<file path="config.mk">
export PLATFORM = asap7
export DESIGN_NAME = div_scheduler
export DESIGN_NICKNAME = d
export VERILOG_FILES = /design/src/rtl/div_scheduler.sv
export SDC_FILE = /design/constraint.sdc
export NUM_CORES = 1
export LEC_CHECK = 0
export BUFFER_PORTS_ARGS = -buffer_cell BUFx2_ASAP7_75t_R
export CORE_UTILIZATION = 52
export CORNER = TC
export CTS_BUF_LIST = BUFx16f_ASAP7_75t_R
export DETAILED_ROUTE_END_ITERATION = 16
export MAX_ROUTING_LAYER = M5
export PLACE_DENSITY = 0.89
export SLEW_MARGIN = 20
export SYNTH_ARGS = -nofsm -noshare
export SYNTH_HDL_FRONTEND = slang
export SYNTH_SLANG_ARGS = --single-unit
</file>
<file path="constraint.sdc">
# times in ps, capacitances in fF
create_clock -name clk -period 620 [get_ports clk]
set_clock_uncertainty 10 [all_clocks]
set_input_delay 124 -clock clk [delete_from_list [all_inputs] [get_ports clk]]
set_output_delay 124 -clock clk [all_outputs]
set_load 2 [all_outputs]
</file>
<file path="src/rtl/div_scheduler.sv">
// div_scheduler
// Shares one iterative divider between NUM_REQ requesters. A round-robin
// arbiter picks one request in IDLE, the operands are handed to the divider
// (or short-circuited for a zero divisor), and the result is returned to the
// granted requester with a valid/ready handshake.
//
// Ports
//   clk, reset_n                  clock, asynchronous active-low reset
//   req_valid/req_ready           per-requester request handshake
//   req_left/req_right            packed dividends/divisors, slice i*WORD_WIDTH
//   resp_valid/resp_ready         per-requester response handshake
//   resp_quot/resp_mod/resp_err   shared response data
//   div_enable/div_left/div_right request to the shared divider
//   div_valid/div_quot/div_mod    result from the shared divider
//   busy                          high whenever not idle
//
// state   | meaning
// IDLE    | arbitrating, req_ready offered to the round-robin winner
// ISSUE   | div_enable high, waiting for div_valid or timeout
// RELEASE | div_enable low, waiting for the divider to drop div_valid
// RESP    | resp_valid to the granted requester until it accepts
module div_scheduler #(
    parameter int WORD_WIDTH = 8,
    parameter int NUM_REQ    = 4,
    parameter int TIMEOUT    = 64
) (
    input  logic                          clk,
    input  logic                          reset_n,
    input  logic [NUM_REQ-1:0]            req_valid,
    input  logic [NUM_REQ*WORD_WIDTH-1:0] req_left,
    input  logic [NUM_REQ*WORD_WIDTH-1:0] req_right,
    output logic [NUM_REQ-1:0]            req_ready,
    output logic [NUM_REQ-1:0]            resp_valid,
    output logic [WORD_WIDTH-1:0]         resp_quot,
    output logic [WORD_WIDTH-1:0]         resp_mod,
    output logic                          resp_err,
    input  logic [NUM_REQ-1:0]            resp_ready,
    output logic                          div_enable,
    output logic [WORD_WIDTH-1:0]         div_left,
    output logic [WORD_WIDTH-1:0]         div_right,
    input  logic                          div_valid,
    input  logic [WORD_WIDTH-1:0]         div_quot,
    input  logic [WORD_WIDTH-1:0]         div_mod,
    output logic                          busy
);

    localparam int GW = (NUM_REQ > 1) ? $clog2(NUM_REQ) : 1;
    localparam int CW = (TIMEOUT > 1) ? $clog2(TIMEOUT + 1) : 1;

    typedef enum logic [1:0] {
        S_IDLE    = 2'd0,
        S_ISSUE   = 2'd1,
        S_RELEASE = 2'd2,
        S_RESP    = 2'd3
    } state_t;

    state_t                r_state;
    state_t                w_next;

    logic [GW-1:0]         r_last_grant;
    logic [GW-1:0]         r_grant;
    logic [GW-1:0]         w_win;
    logic                  w_any;
    logic                  w_accept;
    logic                  w_div_zero;
    logic                  w_timeout;
    logic                  w_resp_done;

    logic [WORD_WIDTH-1:0] w_left  [NUM_REQ];
    logic [WORD_WIDTH-1:0] w_right [NUM_REQ];

    logic [WORD_WIDTH-1:0] r_left;
    logic [WORD_WIDTH-1:0] r_right;
    logic [WORD_WIDTH-1:0] r_quot;
    logic [WORD_WIDTH-1:0] r_mod;
    logic                  r_err;
    logic [CW-1:0]         r_cnt;

    for (genvar gi = 0; gi < NUM_REQ; gi++) begin : g_slice
        assign w_left[gi]  = req_left[gi*WORD_WIDTH +: WORD_WIDTH];
        assign w_right[gi] = req_right[gi*WORD_WIDTH +: WORD_WIDTH];
    end

    // Round-robin: walk from the farthest candidate back to last_grant+1 so
    // the nearest asserted requester after last_grant is the one that sticks.
    always_comb begin : p_arb
        int            idx;
        logic [GW-1:0] cand;
        idx   = 0;
        cand  = '0;
        w_win = r_last_grant;
        for (int k = NUM_REQ; k >= 1; k--) begin
            idx = int'(r_last_grant) + k;
            if (idx >= NUM_REQ) begin
                idx = idx - NUM_REQ;
            end
            cand = GW'(idx);
            if (req_valid[cand]) begin
                w_win = cand;
            end
        end
    end

    assign w_any       = |req_valid;
    assign w_accept    = (r_state == S_IDLE) && w_any;
    assign w_div_zero  = (w_right[w_win] == '0);
    assign w_timeout   = (r_cnt == CW'(TIMEOUT - 1));
    assign w_resp_done = resp_ready[r_grant];

    // State register
    always_ff @(posedge clk or negedge reset_n) begin
        if (!reset_n) begin
            r_state <= S_IDLE;
        end else begin
            r_state <= w_next;
        end
    end

    // Next-state logic
    always_comb begin
        w_next = r_state;
        case (r_state)
            S_IDLE: begin
                if (w_accept) begin
                    w_next = w_div_zero ? S_RESP : S_ISSUE;
                end
            end
            S_ISSUE: begin
                if (div_valid || w_timeout) begin
                    w_next = S_RELEASE;
                end
            end
            S_RELEASE: begin
                if (!div_valid) begin
                    w_next = S_RESP;
                end
            end
            S_RESP: begin
                if (w_resp_done) begin
                    w_next = S_IDLE;
                end
            end
            default: w_next = S_IDLE;
        endcase
    end

    // Outputs decoded from the state register, so reset clears them at once
    always_comb begin
        req_ready  = '0;
        resp_valid = '0;
        div_enable = 1'b0;
        busy       = (r_state != S_IDLE);
        case (r_state)
            S_IDLE:  req_ready[w_win]    = w_any;
            S_ISSUE: div_enable          = 1'b1;
            S_RESP:  resp_valid[r_grant] = 1'b1;
            default: ;
        endcase
    end

    // Datapath: grant bookkeeping, operand hold, result capture, timeout count
    always_ff @(posedge clk or negedge reset_n) begin
        if (!reset_n) begin
            r_last_grant <= GW'(NUM_REQ - 1);
            r_grant      <= '0;
            r_left       <= '0;
            r_right      <= '0;
            r_quot       <= '0;
            r_mod        <= '0;
            r_err        <= 1'b0;
            r_cnt        <= '0;
        end else begin
            if (w_accept) begin
                r_grant      <= w_win;
                r_last_grant <= w_win;
                if (w_div_zero) begin
                    r_quot <= '1;
                    r_mod  <= w_left[w_win];
                    r_err  <= 1'b1;
                end else begin
                    r_left  <= w_left[w_win];
                    r_right <= w_right[w_win];
                    r_cnt   <= '0;
                end
            end else if (r_state == S_ISSUE) begin
                if (div_valid) begin
                    r_quot <= div_quot;
                    r_mod  <= div_mod;
                    r_err  <= 1'b0;
                end else if (w_timeout) begin
                    r_quot <= '0;
                    r_mod  <= '0;
                    r_err  <= 1'b1;
                end else begin
                    r_cnt <= r_cnt + CW'(1);
                end
            end
        end
    end

    assign div_left  = r_left;
    assign div_right = r_right;
    assign resp_quot = r_quot;
    assign resp_mod  = r_mod;
    assign resp_err  = r_err;

endmodule

</file>
==> metrics.md, run 1 <==
| Metric | Value |
|---|---|
| FFs w/ async S/R, synth | 100.0% |
| Largest net degree at the start of global routing | 47 |
| DIE HEIGHT | 11.67 µm |
| Cell area after synthesis | 48.65 µm² |
| Minimum clock period | 569.2 ps |
| Num rows | 35 |
| First-pass GRT wire length | 1989 µm |
| Distinct cells, synth | 33 |
| Via Count | 4454 |
| Chip Width | 11.67 µm |
| CP max FO | 19 |
| Min-delay worst type | reg2reg |
| Clock latency on the worst-skew pair | 41 ps |
| Worst EP required | 486 ps |
| Core area | 90.83 µm² |
| Vias per cell | 7.219 |
| Yosys warning count | 1 |
| Sink Count | 46 |
| Synth area leaders | DFFASRHQNx1, AO21x1, AND3x1 |
| Share of the clock period used by the worst path | 91.80% |
| Clock Pin Slew Worst Setup and Hold Paths | 13 ps |
| Max Fclk | 1757 MHz |
| Reg2Reg Depth | 8 |
| Nature of the critical path endpoint | primary output |
| Synth Register Bits | 46 |
| Max_slew headroom | 31.47% |
| Setup TNS Final | 0 ps |
| H-tree lvl count | 2 |
| Max Slew Vio Count | 0 |
| Postcts setup bufs | 0 |
| Clock root buffer | BUFx16f |
| Worst Setup Start Kind | primary input |
| CTS tree | done |
| WS Path Type | in2out |
| Starting density of the core | 53.56% |
| CTS resizes | 0 |
| Total track usage | 14.74% |
| DR WL/cell | 2.094 µm |
| Arrival time worst endpoint | 435 ps |
| Grt total ovfl | 0 |
| Die ar. | 136.2 µm² |
| Final hold vios | 0 |
| Final nets | 637 |
| Share of the synthesized area in the top cell type | 35.84% |
| Clk buf depth | 2 |
| Slew @ Worst Pin | 219.3 ps |
| Post-DP HPWL | 997.7 µm |
| Synth area leader | DFFASRHQNx1 |
| Vias in the first global route | 4124 |
| Post-DRT Antenna Nets | 0 |
| Avg Inst Size Synth | 0.1241 µm² |
| RSZ-0062 raised after global routing | false |
| Drt drc | 0 |
| # setup viols final | 0 |
| Sequential share of the synthesized area | 35.84% |
| 1st-iter DRT viols | 159 |
| Diodes inserted | 0 |
| Ports | 134 |
| Post-synthesis cell count | 392 |
| TritonRoute pass-1 iters | 4 |
| Outcome | complete, no violations |
| Share of cells above drive strength 1 | 36.93% |
| P&R area growth vs syn | 26.55% |
| Max_cap viols | 0 |
| # hold bufs at CTS | 0 |
| Final Wtd Congestion | 0.6211 |
| Number of port buffers | 133 |
| WHS | 53.00 ps |
| Most common flop cell mapped by yosys | DFFASRHQNx1 |
| Total Routed Length | 1292 µm |
| Inserted Clock Buffers | 5 |
| Power per cell area | 11080 nW/µm² |
| Peak VDD IR | 0.004022 V |
| Worst hold path depth | 1 |
| P_leak | 43.02 nW |
## synthesized netlist by cell type, types with 2 or more instances
cell	instances
NOR2x1	6
OAI21x1	8
DFFASRHQNx1	46
AND3x1	55
OR4x1	9
NAND2x1	9
AO221x1	16
BUFx3	2
AO21x1	63
BUFx6f	3
OA211x2	4
AO22x1	4
BUFx2	29
OR2x2	4
AND2x2	5
OA22x2	9
AND4x1	8
OA21x2	30
AOI21x1	8
OR3x1	8
INVx1	54
## state kept, by name (all words and copies together) (netlist names)
| signal | cells |
|---|---|
| div_left | 8 |
| div_right | 8 |
| r_cnt | 7 |
| r_grant | 2 |
| r_last_grant | 2 |
| r_state | 2 |
| resp_err | 1 |
| resp_mod | 8 |
| resp_quot | 8 |
## cell usage in the layout (no fill, tap or decap)
cell | synthesis | final
OA22x2 | 9 | 9
INVx1 | 54 | 54
INVx6 | 0 | 1
OR5x2 | 1 | 1
BUFx2 | 29 | 133
OAI22x1 | 1 | 1
NAND2x2 | 1 | 1
AOI221x1 | 1 | 1
AND5x1 | 1 | 1
AO32x1 | 1 | 1
AOI21x1 | 8 | 8
NAND2x1 | 9 | 9
AND3x1 | 55 | 55
NOR2x1 | 6 | 6
AND4x1 | 8 | 8
OR2x2 | 4 | 4
BUFx16f | 0 | 5
INVx2 | 0 | 1
OR3x1 | 8 | 8
NAND3x1 | 1 | 1
NOR2x2 | 1 | 1
AO21x1 | 63 | 63
INVx3 | 1 | 2
OA211x2 | 4 | 4
BUFx3 | 2 | 4
AO221x2 | 1 | 1
AND2x2 | 5 | 5
AO22x1 | 4 | 4
OA21x2 | 30 | 30
OAI21x1 | 8 | 8
DFFASRHQNx1 | 46 | 46
AO221x1 | 16 | 16
TIEHIx1 | 1 | 46
OR4x1 | 9 | 9
## cell families after synthesis
family / count (synthesis) / share of synthesized area, %
buf+inv: 90 / 11.15
other cells: 1 / 0.08990
compound gates: 146 / 32.27
simple gates: 109 / 20.65
flops: 46 / 35.84
## where the power goes
group          switching, mW  internal [mW]  total, mW  leakage, nW
Sequential            0.0290          0.147      0.176         7.96
Clock                 0.0370         0.0581     0.0951         2.84
Combinational          0.211          0.201      0.412         32.2
Total                  0.277          0.406      0.682         43.0
## layer usage
layer	routed length, µm	vias to the layer above	track usage, %
M4	199	58	3.843
M2	431	2296	26.37
M1	-	1652	-
M3	615	448	22.21
M6	0	0	-
M5	46	0	2.847
M7	0	-	-
## layout make-up
cell class              count  area [µm²]
flip-flops and latches     46       17.44
repair buffers            137       10.05
well taps                  70       2.041
inverters                  55       2.435
clock inverters             3      0.2479
multi-input cells         255       25.75
tie cells                  46       2.012
fillers                   497       29.26
clock buffers               5       1.604
## final timing paths
path                                 start               to  slack (ps)
min in group asynchronous          reset_n     resp_quot[0]         110
max reg2reg                r_last_grant[1]         r_cnt[6]          83
min                               r_cnt[3]         r_cnt[3]          53
min reg2reg                       r_cnt[3]         r_cnt[3]          53
max in group asynchronous          reset_n  r_last_grant[1]         389
max                           req_valid[1]     req_ready[1]          51
## metrics by stage
| step | instance area [µm²] | worst slack (ps) | instances | utilization [%] | total power, mW |
|---|---|---|---|---|---|
| finish | 61.57 | 50.83 | 617 | 67.78 | 0.6824 |
| detailed placement | 59.72 | 33.68 | 609 | 65.75 | 0.5842 |
| CTS | 61.57 | 56.03 | 617 | 67.78 | 0.6803 |
| global placement | 59.72 | 47.28 | 609 | 65.75 | 0.5766 |
| floorplan | 50.62 | 133.3 | 437 | - | 0.5156 |
| global route | 61.57 | 39.50 | 617 | 67.78 | 0.7042 |
## critical path: stages
cell,delay [ps]
BUFx2,20
OR2x2,28
AO21x1,59
NAND2x1,67
BUFx3,50
NOR2x1,33
AND2x2,28
BUFx2,22
No activity file was read; power rests on OpenSTA's default activity.
==> run 2, diff against run 1 <==
CELL_PAD_IN_SITES_DETAIL_PLACEMENT = 1   (was not set)
CELL_PAD_IN_SITES_GLOBAL_PLACEMENT = 2   (was not set)
CORE_ASPECT_RATIO = 1.75   (was not set)
CORE_UTILIZATION = 31   (was 52)
PLACE_DENSITY = 0.87   (was 0.89)
RECOVER_POWER = 100   (was not set)
==> run 2 against run 1 <==
  * Global-route usage decreased by 4.1 points
  * Wire length increased by 10%
  * Flip-flop and latch count unchanged
  * First-iteration DRC count decreased by 42%
  * Final area increased by 2.7%
  * Critical path depth unchanged
  * Non-clock buffer count increased by 1
  * Via count decreased by 4.1%
==> metrics.md, run 2 (synthesis gave the netlist of run 1 again) <==
| Metric | Value |
|---|---|
| Outcome | complete, no violations |
| Crit path largest cell delay | 82 ps |
| # hold bufs at CTS | 0 |
| Share of the clock period used by the worst path | 93.86% |
| Max_cap viols | 0 |
| Number of port buffers | 133 |
| WS Path Type | in2out |
| RSZ-0062 raised after global routing | false |
| Minimum clock period | 581.9 ps |
| Largest net degree at the start of global routing | 47 |
| Clock Pin Slew Worst Setup and Hold Paths | 12 ps |
| Slew @ Worst Pin | 218.6 ps |
| CP max stage cell | NAND2x1 |
| Nature of the critical path endpoint | primary output |
| Num rows | 61 |
| Worst Setup Start Kind | primary input |
| Final Cell Area | 63.22 µm² |
| Power per cell area | 10850 nW/µm² |
| Ports | 134 |
| 1st-iter DRT viols | 92 |
| Filler instances | 1064 |
| Total power | 686.0 µW |
| Peak VDD IR | 0.002348 V |
| Die ar. | 213.0 µm² |
| CP endpoint | req_ready[1] |
| Worst-path cell chain | BUFx2 > INVx1 > AO221x2 > NAND2x1 > BUFx3 > NOR2x1 > AND2x2 > BUFx2 |
| # setup viols final | 0 |
| Commonest non-fill, non-tap cell in the layout | BUFx2 |
| Core area | 154.8 µm² |
| WP buf/inv | 4 |
| TritonRoute pass-1 iters | 4 |
| RR Endpoint | r_cnt[6] |
| Multi-input logic area | 25.75 µm² |
| Total Routed Length | 1424 µm |
| Grt total ovfl | 0 |
| Drt drc | 0 |
| Final cell count without fillers | 670 |
| Max Fclk | 1718 MHz |
| Max_slew headroom | 31.68% |
| CTS resizes | 0 |
| Total track usage | 10.62% |
| Vias in the first global route | 4356 |
| Max Slew Vio Count | 0 |
| Final nets | 638 |
| Reg-to-reg setup timing slack | 69 ps |
| Final hold vios | 0 |
| Commonest cells after routing, fill and taps aside | BUFx2, AO21x1, AND3x1 |
| Placed cell count | 662 |
| DIE HEIGHT | 18.57 µm |
| Reg2Reg Depth | 8 |
| Worst EP required | 486 ps |
| Sink Count | 46 |
| Placed Instance Area | 61.38 µm² |
| H-tree lvl count | 2 |
| CP top delay family | simple AND/OR/NAND/NOR gates |
| Min-delay worst type | reg2reg |
| Final Wtd Congestion | 0.5910 |
| Crit-path most repeated cell | BUFx2 |
| Chip Width | 11.47 µm |
| Setup ws final | 38.09 ps |
| Post-DP HPWL | 1166 µm |
| P&R area growth vs syn | 29.94% |
| DP Worst Slack | 12.35 ps |
| CTS tree | done |
| Crit. path cell count | 8 |
| Critical path origin | req_valid[3] |
| Share of cells above drive strength 1 | 37.04% |
| Diodes inserted | 0 |
| Vias per cell | 6.373 |
| Inserted Clock Buffers | 5 |
| Clock root buffer | BUFx16f |
| Arrival time worst endpoint | 448 ps |
| Clk buf depth | 2 |
| P_leak | 43.22 nW |
| DR WL/cell | 2.125 µm |
| Setup TNS Final | 0 ps |
| Register Area | 17.44 µm² |
| CP max FO | 33 |
| Via Count | 4270 |
| Worst R2R Start | r_last_grant[1] |
| First-pass GRT wire length | 2223 µm |
| Clock latency on the worst-skew pair | 41 ps |
| Starting density of the core | 31.44% |
| Post-DRT Antenna Nets | 0 |
| Postcts setup bufs | 0 |
-- run 2: cell count changes in the layout (fill, tap and decap cells not counted), sizes merged --
cell | previous run | this run
BUF | 142 | 143
-- run 2: report_power, final --
part / internal (mW) / switching [mW]
logic: 0.203 / 0.213
registers: 0.147 / 0.0291
clock network: 0.0580 / 0.0367
-- run 2: worst reg2reg max path, stage delays in order (launching register included) --
cell and delay [ps]:
DFFASRHQNx1 93, INVx3 19, AO221x2 67, NAND2x1 73, AO221x1 51, AO22x1 28, OR5x2 94, NAND2x2 61
AO32x1 36
-- run 2: area by class of cell --
| class | instances | share of cell area, % |
|---|---|---|
| clock buffer | 5 | 2.537 |
| clock inverter | 3 | 0.3921 |
| inverter | 55 | 3.851 |
| multi-input combinational | 255 | 40.73 |
| sequential | 46 | 27.58 |
| tap | 122 | 5.627 |
| tie | 46 | 3.183 |
| timing repair buffer | 138 | 16.10 |
-- run 2: per-stage QoR --
stage	utilization (%)	hold WS (ps)
6_report	40.85	53.47
5_1_grt	40.85	56.57
3_5_place_dp	39.66	53.51
2_1_floorplan	-	49.77
3_3_place_gp	39.66	52.17
4_1_cts	40.86	53.91
-- run 2: worst min path at each step --
stage	to	start	slack [ps]	depth (start not counted)
floorplan	r_cnt[3]	r_cnt[3]	50	1
global placement	r_cnt[5]	r_cnt[5]	52	1
detailed placement	r_cnt[3]	r_cnt[3]	54	1
CTS	r_cnt[3]	r_cnt[3]	54	1
global route	r_cnt[3]	r_cnt[3]	57	1
finish	r_cnt[3]	r_cnt[3]	53	1
-- run 2: per-layer routing --
| layer | routed length (µm) | vias up | global-route usage [%] |
|---|---|---|---|
| M1 | - | 1654 | - |
| M3 | 791 | 218 | 19.09 |
| M4 | 91 | 67 | 2.279 |
| M2 | 474 | 2331 | 14.87 |
| M6 | 0 | 0 | - |
| M7 | 0 | - | - |
| M5 | 67 | 0 | 2.949 |
==> run 3, diff against run 2 <==
ABC_AREA = 1   (was not set)
CORE_UTILIZATION = 33   (was 31)
PLACE_DENSITY = 0.88   (was 0.87)
==> run 3 against run 2 <==
  * Hold slack got worse by 6.5 ps
  * First-iteration DRC count fell by 40%
  * Non-clock buffer count rose by 8
  * Die area rose by 16%
==> metrics.md, run 3 <==
| Metric | Value |
|---|---|
| Hold-critical path endpoint | r_cnt[6] |
| Post-synthesis cell count | 514 |
| H-tree lvl count | 2 |
| Final Wtd Congestion | 0.6404 |
| Commonest non-fill, non-tap cell in the layout | BUFx2 |
| P&R area growth vs syn | 26.00% |
| Total Routed Length | 1520 µm |
| Max_slew headroom | 44.11% |
| RR Endpoint | div_left[1] |
| Diodes inserted | 0 |
| Postcts setup bufs | 0 |
| Worst EP required | 486 ps |
| Avg Inst Size Synth | 0.1194 µm² |
| DP Worst Slack | 55.90 ps |
| WS Path Type | reg2out |
| Max Fclk | 1724 MHz |
| Number of port buffers | 133 |
| Share of the synthesized area in the top cell type | 28.42% |
| Slew @ Worst Pin | 178.8 ps |
| Largest net degree at the start of global routing | 34 |
| Post-DRT Antenna Nets | 0 |
| Share of cells above drive strength 1 | 29.39% |
| CP max FO | 11 |
| DR WL/cell | 1.840 µm |
| Starting density of the core | 33.56% |
| Chip Width | 12.31 µm |
| Outcome | complete, no violations |
| WHS | 46.99 ps |
| Max_cap viols | 0 |
| Clock root buffer | BUFx16f |
| Filler instances | 1307 |
| Most common flop cell mapped by yosys | DFFASRHQNx1 |
| Sink Count | 46 |
| CTS resizes | 0 |
| Clk buf depth | 2 |
| Arrival time worst endpoint | 446 ps |
| Register Area | 17.44 µm² |
| TritonRoute pass-1 iters | 4 |
| Worst hold path depth | 1 |
| Vias in the first global route | 5144 |
| Vias per cell | 5.749 |
| First-pass GRT wire length | 2502 µm |
| DIE HEIGHT | 20.04 µm |
| Setup ws final | 40.04 ps |
| Num rows | 66 |
| Inserted Clock Buffers | 5 |
| Die ar. | 246.6 µm² |
| Via Count | 4749 |
| Synth area leaders | DFFASRHQNx1, AOI21x1, OAI21x1 |
| Max Slew Vio Count | 0 |
| Distinct cells, synth | 29 |
| Grt total ovfl | 0 |
| Reg2Reg Depth | 15 |
| 1st-iter DRT viols | 55 |
| CTS tree | done |
| Commonest cells after routing, fill and taps aside | BUFx2, INVx1, AOI21x1 |
| Reg-to-reg setup timing slack | 45 ps |
| FFs w/ async S/R, synth | 100.0% |
| Hold Crit Start | r_cnt[6] |
| Final nets | 784 |
| Synth area leader | DFFASRHQNx1 |
| Final Cell Area | 77.30 µm² |
| Ports | 134 |
| Minimum clock period | 580.0 ps |
| Min-delay worst type | reg2reg |
| Setup TNS Final | 0 ps |
| Clock latency on the worst-skew pair | 42 ps |
| Share of the clock period used by the worst path | 93.54% |
| Yosys warning count | 1 |
| # setup viols final | 0 |
| Multi-input logic area | 36.48 µm² |
| Synth cell count leaders | INVx1, AOI21x1, OAI21x1 |
| Total track usage | 10.21% |
| Cell area after synthesis | 61.35 µm² |
| Final hold vios | 0 |
| Worst Setup Start Kind | flop |
| RSZ-0062 raised after global routing | false |
| Most common cell in the netlist | INVx1 |
| Nature of the critical path endpoint | primary output |
| Placed Instance Area | 75.80 µm² |
| # hold bufs at CTS | 0 |
| Post-DP HPWL | 1342 µm |
| Drt drc | 0 |
| Core area | 182.8 µm² |
| Synth Register Bits | 46 |
| Clock Pin Slew Worst Setup and Hold Paths | 13 ps |
| Sequential share of the synthesized area | 28.42% |
| Worst R2R Start | r_last_grant[0] |
[run 3: area by class of cell]
class | count | area share (%)
tie | 46 | 2.603
sequential | 46 | 22.56
tap | 132 | 4.979
timing repair buffer | 146 | 14.03
inverter | 111 | 6.300
multi-input combinational | 337 | 47.19
clock buffer | 5 | 2.075
clock inverter | 3 | 0.2641
[run 3: through the flow]
stage / utilization [%] / cells
3_3_place_gp: 41.46 / 818
3_5_place_dp: 41.46 / 818
2_1_floorplan: - / 559
4_1_cts: 42.45 / 826
6_report: 42.28 / 826
5_1_grt: 42.28 / 826
[run 3: logic make-up (layout without fill, tap and decap cells)]
group           count (synthesis)  in the layout  share of synthesized area [%]
other cells                     1             46                        0.07129
buf+inv                       130            265                          11.67
flops                          46             46                          28.42
compound gates                184            184                          34.32
xor+xnor                        3              3                         0.7842
simple gates                  150            150                          24.74
[run 3: critical path, stage by stage (launching register included)]
cell and delay (ps):
DFFASRHQNx1 103, AND2x2 50, OAI21x1 25, NAND2x2 22
AOI21x1 35, NAND2x1 61, NAND2x2 43, AND3x1 35
BUFx2 23
[run 3: worst max path at each step]
| stage | to | depth (start not counted) | from | slack [ps] |
|---|---|---|---|---|
| floorplan | req_ready[0] | 10 | req_valid[0] | 87 |
| global placement | req_ready[0] | 11 | req_valid[1] | 62 |
| detailed placement | resp_mod[2] | 16 | req_valid[0] | 56 |
| CTS | req_ready[1] | 9 | r_last_grant[0] | 41 |
| global route | resp_quot[0] | 13 | r_cnt[0] | 17 |
| finish | req_ready[2] | 8 | r_last_grant[0] | 40 |
[run 3: per-layer routing]
metal  wire length, µm  vias to the layer above  global-route usage [%]  share of wire [%]
M1                   -                     1955                       -                  -
M2                 506                     2496                   14.66                 33
M3                 835                      210                   17.75                 55
M4                  48                       88                  0.7847                3.2
M5                 130                        0                   4.569                8.6
M6                   0                        0                       -                  0
M7                   0                        -                       -                  0
Power of run 3 is not shown: default switching activity piles up to over one toggle a cycle in this logic, so the estimate is an artifact.
